==> config.mk <==
export PLATFORM = ihp-sg13g2
export DESIGN_NAME = hazard_ctrl_unit
export DESIGN_NICKNAME = d
export VERILOG_FILES = /design/src/rtl/hazard_ctrl_unit.sv
export SDC_FILE = /design/constraint.sdc
export NUM_CORES = 1
export LEC_CHECK = 0
export BUFFER_PORTS_ARGS = -buffer_cell sg13g2_buf_4
export CELL_PAD_IN_SITES_DETAIL_PLACEMENT = 0
export CELL_PAD_IN_SITES_GLOBAL_PLACEMENT = 1
export CORE_AREA = 18 18 81 84
export DETAILED_ROUTE_END_ITERATION = 16
export DIE_AREA = 0 0 99 102
export PLACE_DENSITY_LB_ADDON = 0.1
export SETUP_SLACK_MARGIN = 0.02
export SYNTH_ARGS = -nofsm -noshare
export SYNTH_HDL_FRONTEND = slang
export SYNTH_SLANG_ARGS = --single-unit
export TNS_END_PERCENT = 50
==> constraint.sdc <==
create_clock -name clk -period 0.8 [get_ports clk]
set_input_delay 0.16 -clock clk [delete_from_list [all_inputs] [get_ports clk]]
set_output_delay 0.16 -clock clk [all_outputs]
set_load 0.01 [all_outputs]
==> src/rtl/hazard_ctrl_unit.sv <==
// Hazard/stall controller: load-use stalls, memory freeze, taken-branch flush.
// Optional perf counters are built only when HU_PERF_CNT_EN is defined.
module hazard_ctrl_unit #(
    parameter int REG_AW   = 2,
    parameter int LOAD_LAT = 1,
    parameter int CNT_W    = 16
) (
    input  logic              clk,
    input  logic              rst_n,
    input  logic [REG_AW-1:0] if_id_ra,
    input  logic [REG_AW-1:0] if_id_rb,
    input  logic              if_id_ra_used,
    input  logic              if_id_rb_used,
    input  logic [REG_AW-1:0] id_ex_rd,
    input  logic              id_ex_mem_read,
    input  logic              bt,
    input  logic              mem_busy,
    output logic              pc_en,
    output logic              if_id_en,
    output logic              id_ex_en,
    output logic              ex_mem_en,
    output logic              if_id_flush,
    output logic              id_ex_flush,
    output logic [CNT_W-1:0]  stall_cnt,
    output logic [CNT_W-1:0]  flush_cnt
);

    localparam int CW = $clog2(LOAD_LAT + 1);
    localparam logic [CW-1:0] LL_M1 = CW'(LOAD_LAT - 1);
    localparam logic [CW-1:0] ONE   = CW'(1);

    typedef enum logic [1:0] {RUN, LU_STALL, MEM_WAIT} state_e;

    state_e        state_q, state_d;
    state_e        ret_q, ret_d;
    state_e        eff;
    logic [CW-1:0] lu_cnt_q, lu_cnt_d;
    logic          hz;

    assign hz = id_ex_mem_read &
                ((if_id_ra_used & (if_id_ra == id_ex_rd)) |
                 (if_id_rb_used & (if_id_rb == id_ex_rd)));

    always_ff @(posedge clk or negedge rst_n) begin
        if (!rst_n) begin
            state_q  <= RUN;
            ret_q    <= RUN;
            lu_cnt_q <= '0;
        end else begin
            state_q  <= state_d;
            ret_q    <= ret_d;
            lu_cnt_q <= lu_cnt_d;
        end
    end

    always_comb begin
        pc_en       = 1'b1;
        if_id_en    = 1'b1;
        id_ex_en    = 1'b1;
        ex_mem_en   = 1'b1;
        if_id_flush = 1'b0;
        id_ex_flush = 1'b0;
        state_d     = state_q;
        ret_d       = ret_q;
        lu_cnt_d    = lu_cnt_q;
        // The first non-busy cycle after a freeze behaves as the saved state.
        eff = (state_q == MEM_WAIT) ? ret_q : state_q;
        if (!rst_n) begin
            pc_en     = 1'b0;
            if_id_en  = 1'b0;
            id_ex_en  = 1'b0;
            ex_mem_en = 1'b0;
        end else if (mem_busy) begin
            pc_en     = 1'b0;
            if_id_en  = 1'b0;
            id_ex_en  = 1'b0;
            ex_mem_en = 1'b0;
            state_d   = MEM_WAIT;
            ret_d     = eff;
        end else if (bt) begin
            if_id_flush = 1'b1;
            id_ex_flush = 1'b1;
            lu_cnt_d    = '0;
            state_d     = RUN;
        end else begin
            state_d = eff;
            unique case (eff)
                RUN: begin
                    if (hz) begin
                        pc_en       = 1'b0;
                        if_id_en    = 1'b0;
                        id_ex_flush = 1'b1;
                        if (LOAD_LAT > 1) begin
                            lu_cnt_d = LL_M1;
                            state_d  = LU_STALL;
                        end
                    end
                end
                LU_STALL: begin
                    pc_en       = 1'b0;
                    if_id_en    = 1'b0;
                    id_ex_flush = 1'b1;
                    lu_cnt_d    = lu_cnt_q - ONE;
                    if (lu_cnt_q == ONE) state_d = RUN;
                end
                default: state_d = RUN;
            endcase
        end
    end

`ifdef HU_PERF_CNT_EN
    logic [CNT_W-1:0] stall_cnt_q, stall_cnt_d;
    logic [CNT_W-1:0] flush_cnt_q, flush_cnt_d;

    always_comb begin
        stall_cnt_d = stall_cnt_q;
        flush_cnt_d = flush_cnt_q;
        if (!pc_en && (stall_cnt_q != '1)) stall_cnt_d = stall_cnt_q + 1'b1;
        if (bt && !mem_busy && (flush_cnt_q != '1))
            flush_cnt_d = flush_cnt_q + 1'b1;
    end

    always_ff @(posedge clk or negedge rst_n) begin
        if (!rst_n) begin
            stall_cnt_q <= '0;
            flush_cnt_q <= '0;
        end else begin
            stall_cnt_q <= stall_cnt_d;
            flush_cnt_q <= flush_cnt_d;
        end
    end

    assign stall_cnt = stall_cnt_q;
    assign flush_cnt = flush_cnt_q;
`else
    assign stall_cnt = '0;
    assign flush_cnt = '0;
`endif

endmodule

==> results.yml, run 1 <==
run_status:
  outcome: "complete, but fails checks"
  violations: "negative setup slack"
timing:
  hold_viol: 0
  max_freq_mhz: 1010
  setup_ws_ns: -0.191
  finClkSkew_ns: 0.00137
  worst_pin_slew_ns: 0.135
  drv_slew: 0
  setup_viol: 5
  fin_crit_sh: 1.24
  drv_fanout: 0
  rsz0062_at_grt: "yes"
  layout_min_cycle_time_ns: 0.991
  max_slew_margin: 0.946
setup_path:
  worst_setup_path_start_kind: "flop"
  end_kind: "output port"
  crit_type: "reg -> out"
  critical_path.endpoint: "if_id_en"
  crit_chain: "and2_1, a22oi_1, o21ai_1, nor2_2, buf_4"
  cp_slowest_cell: "dfrbpq_2"
  reg2regPathDepth: 6
  critical_path_cell_count: 5
  cp_top_family: "compound AO/OA/AOI/OAI gates"
  arrival_ns: 0.83
  r2r_end: "lu_cnt_q"
  worst_ep_required_time_ns: 0.64
  critPathBufInv: 1
  r2r_start: "state_q[1]"
  crit_start: "state_q[1]"
  crit_fanout: 3
  reg2reg_slack_ns: -0.03
  max_stage_delay_ns: 0.19
synthesis:
  synthCells: 75
  netlist_area_sq_um: 836
  synthDistinctLibCells: 16
  yosysWarnings: 1
  ys_seq_area_frac: 0.293
  ys_seq_elements: 5
  synthFlopType: "dfrbpq_1"
  avgSynthCellArea_sq_um: 11.2
placement:
  gp_congestion: 0.508
  place_area_sq_um: 1190
  post-place-ws_ns: -0.107
  portBuffers: 18
  hpwl_mm: 1.95
  dp.cells: 105
routing:
  drt_pass1_iterations: 3
  drc: 0
  wl_metal2_mm: 1.20
  metal3_length_um: 906
  vias: 408
  drt_iter0_markers: 7
  wl_mm: 2.11
  antenna_left: 0
  wl_metal4_um: 0
  avgRoutedWirePerCell_um: 19.1
  avgViaCountPerCell: 3.71
min_path:
  hold_class: "in -> reg"
  holdCritStartpoint: "bt"
layout:
  multi_input_area_sq_um: 318
  mostFrequentLayoutCells: "tielo (32), buf_4 (17), buf_1 (15)"
  areaGrowthSynthToFinish_pct: 49.2
  finish.utilization: 0.311
  fin_area_sq_um: 1250
  nets: 124
  layout.cells.non_filler: 110
  drive_gt1_frac: 0.264
  fillers: 292
  diodes: 0
  final-seq-area_sq_um: 249
  layout_commonest_cell: "tielo"
pwr:
  power_frac_seq: 0.539
  comb_power_share: 0.242
  p_leak_nw: 175
  vdd_drop_max_mv: 4.03
  total_power_uw: 645
  p_sw_frac: 0.230
  pwr_density_cell_nw_per_um2: 517
  intPower_uw: 497
  p_sw_uw: 148
  clock_power_share: 0.220
global_route:
  grt_pass1_vias: 461
  grt_max_degree: 7
  overflow: 0
  grt_pass1_wl_mm: 3.05
  antenna_found_initial: 0
  track_usage: 0.0280
die:
  die_y_um: 102
  initial_core_util: 0.209
  dieArea_sq_um: 10100
  core_sq_um: 4010
  row_count: 17
  io_pins: 51
  die_w_um: 99
  well_tap_count: 0
clock_tree:
  clk_latency_ns: 0.14
  root_buffer: "buf_2"
  clk_pin_slew_ns: 0.04
  cts-buffers-inserted: 3
  cts_tree: "built"
  clk_path_buf_depth: 2
  htreeDepth: 1
  cts_hold_buf: 0
  cts_sinks: 5
flow_run:
  cap_viol_max_count: 0
==> kinds of logic after synthesis <==
logic type | share of synthesized area
AO/OA/AOI/OAI | 0.119
XOR/XNOR | 0.0694
buffers and inverters | 0.328
flip-flops | 0.293
other | 0.00868
AND/OR/NAND/NOR | 0.182
==> area by class of cell <==
type / count / area share
clock inverter: 1 / 0.00436
sequential: 5 / 0.199
multi-input combinational: 30 / 0.254
clock buffer: 3 / 0.0218
tie: 32 / 0.186
inverter: 5 / 0.0233
timing repair buffer: 34 / 0.311
==> synth_stat cells, drive strengths merged, types with 2 or more instances <==
master / number / share of area
buf: 34 / 0.30
dfrbpq: 5 / 0.29
inv: 5 / 0.033
nand3: 5 / 0.054
o21ai: 5 / 0.054
nor2: 4 / 0.035
xnor2: 4 / 0.069
a21o: 2 / 0.030
a21oi: 2 / 0.022
and2: 2 / 0.022
nand2b: 2 / 0.022
==> worst min-delay path, stage by stage <==
cell and delay, ns:
buf_4 0.07, nor4_2 0.04, nand2b_1 0.07
==> per-stage QoR <==
| stage | setup TNS, ns | hold WS [ns] |
|---|---|---|
| 2_1_floorplan | 0 | 0.234 |
| 3_3_place_gp | -0.485 | 0.310 |
| 3_5_place_dp | -0.449 | 0.316 |
| 4_1_cts | -0.683 | 0.233 |
| 5_1_grt | -1.09 | 0.229 |
| 6_report | -0.589 | 0.234 |
==> metal layers <==
layer,GRT usage,share of wire,vias to the layer above
Metal5,0,0,-
Metal2,0.0710,0.57,162
Metal3,0.0435,0.43,0
Metal1,-,-,246
Metal4,0,0,0
==> worst min path at each step <==
stage / end / slack (ns) / depth (start not counted)
5_1_grt: lu_cnt_q / 0.23 / 3
3_5_place_dp: lu_cnt_q / 0.32 / 1
3_3_place_gp: lu_cnt_q / 0.31 / 1
4_1_cts: state_q[0] / 0.23 / 3
2_1_floorplan: state_q[1] / 0.23 / 1
6_report: state_q[0] / 0.23 / 3
==> timing repair <==
action / CTS / global route
pin swaps: 7 / 2
hold endpoints to repair: 0 / 0
setup endpoints to repair: 6 / 6
resized for setup: 4 / 1
setup buffers: 1 / 0
==> flip-flops by register name, indices dropped and copies added (netlist names) <==
name / flops
ret_q: 2
lu_cnt_q: 1
state_q: 2
==> power by group through the flow <==
| stage | Clock [mW] | Combinational, mW | Sequential (mW) |
|---|---|---|---|
| floorplan | 0 | 0.0969 | 0.350 |
| global placement | 0 | 0.146 | 0.350 |
| detailed placement | 0 | 0.145 | 0.350 |
| CTS | 0.149 | 0.147 | 0.348 |
| global route | 0.170 | 0.173 | 0.347 |
| finish | 0.142 | 0.156 | 0.348 |
Power figures use the tool's default switching activity.
==> run 2: changes to the inputs <==
--- a/config.mk
+++ b/config.mk
@@ -5,6 +5,7 @@
 export SDC_FILE = /design/constraint.sdc
 export NUM_CORES = 1
 export LEC_CHECK = 0
+export ABC_AREA = 1
 export BUFFER_PORTS_ARGS = -buffer_cell sg13g2_buf_4
 export CELL_PAD_IN_SITES_DETAIL_PLACEMENT = 0
 export CELL_PAD_IN_SITES_GLOBAL_PLACEMENT = 1
==> run 2 against run 1 <==
  * The flow still finishes with violations (negative setup slack)
  * Non-clock buffer count is 1 lower
  * Via count down 3.4%
  * Sequential power grew 10%
  * Flip-flop and latch count unchanged
  * Count of clock-buffer cells in the layout did not move
  * Utilization rose by 0.18 points
==> results.yml, run 2 <==
die:
  dieArea_sq_um: 10100
  row_count: 17
  core_sq_um: 4010
  die_w_um: 99
  initial_core_util: 0.208
  io_pins: 51
  die_y_um: 102
  well_tap_count: 0
placement:
  hpwl_mm: 2.01
  portBuffers: 18
  gp_congestion: 0.537
timing:
  layout_min_cycle_time_ns: 0.958
  finClkSkew_ns: 0.00539
  setup_ws_ns: -0.158
  setup_viol: 4
  max_freq_mhz: 1040
  hold_slack_ns: 0.258
  drv_fanout: 0
  drv_slew: 0
  fin_crit_sh: 1.20
  max_slew_margin: 0.922
  rsz0062_at_grt: "yes"
  hold_viol: 0
  worst_pin_slew_ns: 0.195
synthesis:
  yosys-top-cells-count: "buf_1 (34), nand2_1 (7), inv_1 (6)"
  synth_xor_area_frac: 0.0696
  ys_seq_area_frac: 0.293
  netlist.area_leader.share: 0.296
  synthFlopType: "dfrbpq_1"
  synth_comb_area_leader: "buffers and inverters"
  yosys.area_share.simple: 0.200
  synthCells: 78
  yosysWarnings: 1
  synth_compound_area_frac: 0.0761
  avgSynthCellArea_sq_um: 10.7
  yosysTopAreaCell: "buf_1"
  synthDistinctLibCells: 17
  netlist_area_sq_um: 835
  synthTopCellsByArea: "buf_1 (30%), dfrbpq_1 (29%), xnor2_1 (7.0%), nand2_1 (6.1%), o21ai_1 (4.3%)"
  ys_seq_elements: 5
  synthMuxAreaShare: 0
  yosysMostFrequentCell: "buf_1"
run_status:
  violations: "negative setup slack"
  outcome: "complete, but fails checks"
pwr:
  p_leak_nw: 175
  vdd_drop_max_mv: 1.02
  pwr_density_cell_nw_per_um2: 587
global_route:
  track_usage: 0.0308
  grt_pass1_vias: 464
  grt_max_degree: 9
  grt_pass1_wl_mm: 3.28
  overflow: 0
  antenna_found_initial: 0
setup_path:
  arrival_ns: 0.80
  crit_fanout: 3
  crit_top_cell: "nand2_2"
  reg2regPathDepth: 5
  r2r_end: "lu_cnt_q"
  worst_ep_required_time_ns: 0.64
  crit_type: "reg -> out"
  end_kind: "output port"
  cp_slowest_cell: "dfrbpq_2"
  reg2reg_slack_ns: 0.01
  r2r_start: "state_q[1]"
  crit_chain: "a21oi_1, nor2_2, nand2_2, nand2_2, nand2b_1, buf_4"
  worst_setup_path_start_kind: "flop"
  max_stage_delay_ns: 0.20
clock_tree:
  cts-buffers-inserted: 3
  htreeDepth: 1
  cts_sinks: 5
  clk_pin_slew_ns: 0.04
  clk_path_buf_depth: 2
  cts_hold_buf: 0
  clk_latency_ns: 0.14
  cts_tree: "built"
  root_buffer: "buf_2"
routing:
  drt_pass1_iterations: 2
  wl_metal4_um: 0
  routed.top_layer: "Metal3"
  drt_iter0_markers: 11
  avgRoutedWirePerCell_um: 19.5
  metal3_length_um: 884
  wl_mm: 2.19
  wl_metal2_mm: 1.30
  drc: 0
  antenna_left: 0
  avgViaCountPerCell: 3.52
  vias: 394
layout:
  mostFrequentLayoutCells: "tielo (32), buf_4 (17), buf_1 (15), inv_2 (5)"
  finish.utilization: 0.313
  diodes: 0
  drive_gt1_frac: 0.330
  areaGrowthSynthToFinish_pct: 50.4
  nets: 126
  biggestRegsByFlops: "ret_q x2, state_q x2, lu_cnt_q x1"
  layout_commonest_cell: "tielo"
  fillers: 293
min_path:
  whs_endpoint: "state_q[1]"
  hold_class: "in -> reg"
  holdCritStartpoint: "mem_busy"
  min_path_cells: 4
flow_run:
  cap_viol_max_count: 0
-- run 2: cell count changes in the layout (fill, tap and decap cells not counted), moves of 2 or more --
cell	before	now
nand3_1	5	3
nand2_1	1	4
a21o_1	2	0
inv_2	1	5
and2_1	2	0
nand2_2	0	4
-- run 2: logic make-up after synthesis --
| logic type | count (synthesis) |
|---|---|
| AO/OA/AOI/OAI | 7 |
| XOR/XNOR | 4 |
| buffers and inverters | 42 |
| flip-flops | 5 |
| other | 1 |
| AND/OR/NAND/NOR | 19 |
-- run 2: through the flow --
stage | TNS (ns) | instances | setup slack (ns) | total power [mW] | area [sq um]
after CTS | -0.555 | 111 | -0.184 | 0.728 | 1230
final | -0.450 | 112 | -0.158 | 0.737 | 1260
after global placement | -0.401 | 105 | -0.0966 | 0.579 | 1170
after floorplan | 0 | 109 | 0.0155 | 0.514 | 1070
after detailed placement | -0.423 | 105 | -0.0932 | 0.581 | 1170
after global routing | -1.00 | 112 | -0.250 | 0.788 | 1260
-- run 2: timing repair --
item                                    4_1_cts  5_1_grt
endpoints found under the hold margin         0        0
resized for setup                             5        4
endpoints found under the setup margin        6        8
setup buffers                                 2        1
pin swaps                                     6        4
-- run 2: where the power goes --
group          total (mW)  switching, mW  internal, mW
combinational       0.215          0.112         0.102
clock               0.139         0.0614        0.0772
sequential          0.384        0.00815         0.376
total               0.737          0.182         0.555
-- run 2: worst max-delay path: cells and delay by family, from the launching register on --
family	cells	cell delay (ns)
buf+inv	1	0.10
flops	1	0.20
compound gates	1	0.09
simple gates	4	0.27
-- run 2: final cells by class --
type,instances,area [sq um],share of cell area
clock buffer,3,27.2,0.0217
clock inverter,1,5.44,0.00434
inverter,8,52.6,0.0419
multi-input combinational,30,312,0.249
sequential,5,247,0.197
tie,32,232,0.185
timing repair buffer,33,379,0.302
-- run 2: per-layer routing --
layer / vias up / GRT usage
Metal5: - / 0
Metal4: 0 / 0
Metal3: 0 / 0.0483
Metal2: 149 / 0.0776
Metal1: 245 / -
-- run 2: worst max-delay path by stage --
stage / start / end / slack, ns / cells past startpoint
after floorplan: rst_n / pc_en / 0.02 / 6
after global placement: rst_n / id_ex_flush / -0.1 / 8
after detailed placement: rst_n / id_ex_flush / -0.09 / 8
after CTS: state_q[0] / if_id_en / -0.18 / 7
after global routing: ret_q[1] / id_ex_flush / -0.25 / 7
final: state_q[1] / id_ex_flush / -0.16 / 6
==> run 3: changes to the inputs <==
==> constraint.sdc (replaced) <==
create_clock -name clk -period 1.1 [get_ports clk]
set_input_delay 0.22 -clock clk [delete_from_list [all_inputs] [get_ports clk]]
set_output_delay 0.22 -clock clk [all_outputs]
set_load 0.01 [all_outputs]
==> run 3 against run 2 <==
  * The flow now finishes without violations
  * Via count down 9.1%
  * Hold slack worse by 0.0046 ns
  * Routed wire length down 1.6%
  * Global-route usage down 0.22 points
  * Sequential power down 27%
  * Utilization down 1.8 points
==> results.yml, run 3 (same netlist as run 2, synthesis figures left out) <==
setup_path:
  critical_path_cell_count: 8
  reg2reg_slack_ns: 0.28
  critPathBufInv: 4
  cp_top_family: "simple AND/OR/NAND/NOR gates"
  r2r_start: "state_q[0]"
  crit_fanout: 5
  r2r_end: "state_q[0]"
  arrival_ns: 0.83
  worst_ep_required_time_ns: 0.88
  worst_setup_path_start_kind: "input port"
  cp_slowest_cell: "nor2b_2"
  end_kind: "output port"
  crit_type: "in -> out"
  reg2regPathDepth: 6
  crit_chain: "buf_4, nor2b_2, inv_2, nor2_2, inv_2, nand2_2, nand2b_1, buf_4"
  max_stage_delay_ns: 0.17
layout:
  nets: 116
  mostFrequentLayoutCells: "tielo (32), buf_4 (17), inv_2 (5), buf_1 (5)"
  layout_commonest_cell: "tielo"
  biggestRegsByFlops: "ret_q x2, state_q x2, lu_cnt_q x1"
  finish.utilization: 0.295
  fin_area_sq_um: 1180
  diodes: 0
  drive_gt1_frac: 0.373
  fillers: 292
  areaGrowthSynthToFinish_pct: 42.0
timing:
  max_freq_mhz: 949
  layout_min_cycle_time_ns: 1.05
  rsz0062_at_grt: "yes"
  fin_crit_sh: 0.958
  max_slew_margin: 0.923
  drv_slew: 0
  setup_viol: 0
  finClkSkew_ns: 0.00350
  drv_fanout: 0
  hold_viol: 0
  worst_pin_slew_ns: 0.192
die:
  die_y_um: 102
  row_count: 17
  well_tap_count: 0
  die_w_um: 99
  io_pins: 51
  core_sq_um: 4010
  dieArea_sq_um: 10100
  initial_core_util: 0.208
clock_tree:
  cts-buffers-inserted: 3
  root_buffer: "buf_2"
  clk_latency_ns: 0.14
  clk_path_buf_depth: 2
  htreeDepth: 1
  cts_sinks: 5
  clk_pin_slew_ns: 0.04
  cts_tree: "built"
global_route:
  track_usage: 0.0286
  grt_max_degree: 9
  grt_pass1_vias: 408
  overflow: 0
  grt_pass1_wl_mm: 2.99
  antenna_found_initial: 0
run_status:
  outcome: "completed"
pwr:
  vdd_drop_max_mv: 2.48
  comb_power_share: 0.273
  pwr_density_cell_nw_per_um2: 443
  intPower_uw: 395
  power_frac_seq: 0.534
  p_leak_nw: 180
  clock_power_share: 0.192
  p_sw_frac: 0.246
  p_sw_uw: 129
min_path:
  hold_class: "in -> reg"
  min_path_cells: 3
  whs_endpoint: "state_q[1]"
  holdCritStartpoint: "mem_busy"
routing:
  antenna_left: 0
  wl_mm: 2.15
  vias: 358
  drt_iter0_markers: 21
  drt_pass1_iterations: 4
  avgRoutedWirePerCell_um: 21.1
  avgViaCountPerCell: 3.51
  drc: 0
placement:
  place_area_sq_um: 1090
  portBuffers: 18
  hpwl_mm: 1.93
  gp_congestion: 0.536
flow_run:
  cap_viol_max_count: 0
## run 3: cell count changes in the layout (fill, tap and decap cells not counted), sizes merged
cell  previous run  this run
buf             36        26
## run 3: power groups by stage
stage	Sequential [mW]	Combinational [mW]	Clock (mW)
after floorplan	0.278	0.0926	0
after global placement	0.281	0.126	0
after detailed placement	0.281	0.126	0
after CTS	0.278	0.127	0.103
after global routing	0.282	0.161	0.115
final	0.280	0.143	0.101
## run 3: worst max path at each step
stage,slack (ns),start,to
after CTS,0.03,state_q[0],id_ex_flush
final,0.05,rst_n,id_ex_flush
after global routing,-0.02,state_q[0],id_ex_flush
after global placement,0.05,rst_n,id_ex_flush
after detailed placement,0.05,rst_n,id_ex_flush
after floorplan,0.17,rst_n,pc_en
## run 3: cell type report
type                    count  area, sq um  share of cell area
multi-input cells          30          312               0.263
repair buffers             23          307               0.259
flip-flops and latches      5          249               0.210
clock buffers               3         27.2              0.0230
inverters                   8         52.6              0.0444
tie cells                  32          232               0.196
clock inverters             1         5.44             0.00459
## run 3: worst min-delay path, delay by kind of cell
kind                   cells  cell delay, ns
buffers and inverters      1            0.06
AND/OR/NAND/NOR            1            0.04
AO/OA/AOI/OAI              1            0.04
## run 3: repair_timing
item	CTS	global route
setup buffers	0	3
endpoints found under the setup margin	3	3
gates resized for setup	1	11
hold buffers	0	0
pin swaps	0	3
## run 3: per-layer routing
layer	up-vias	track usage	wire (um)
Metal2	132	0.0738	1270
Metal4	0	0	0
Metal1	226	-	-
Metal3	0	0.0435	881
Metal5	-	0	0
## run 3: stage by stage
| step | TNS [ns] | power (mW) | instances | setup WS (ns) | hold slack (ns) |
|---|---|---|---|---|---|
| after global routing | -0.0296 | 0.557 | 102 | -0.0225 | 0.269 |
| after floorplan | 0 | 0.371 | 109 | 0.172 | 0.280 |
| after CTS | 0 | 0.508 | 99 | 0.0296 | 0.255 |
| after detailed placement | 0 | 0.406 | 95 | 0.0504 | 0.298 |
| after global placement | 0 | 0.407 | 95 | 0.0460 | 0.297 |
| final | 0 | 0.525 | 102 | 0.0457 | 0.254 |
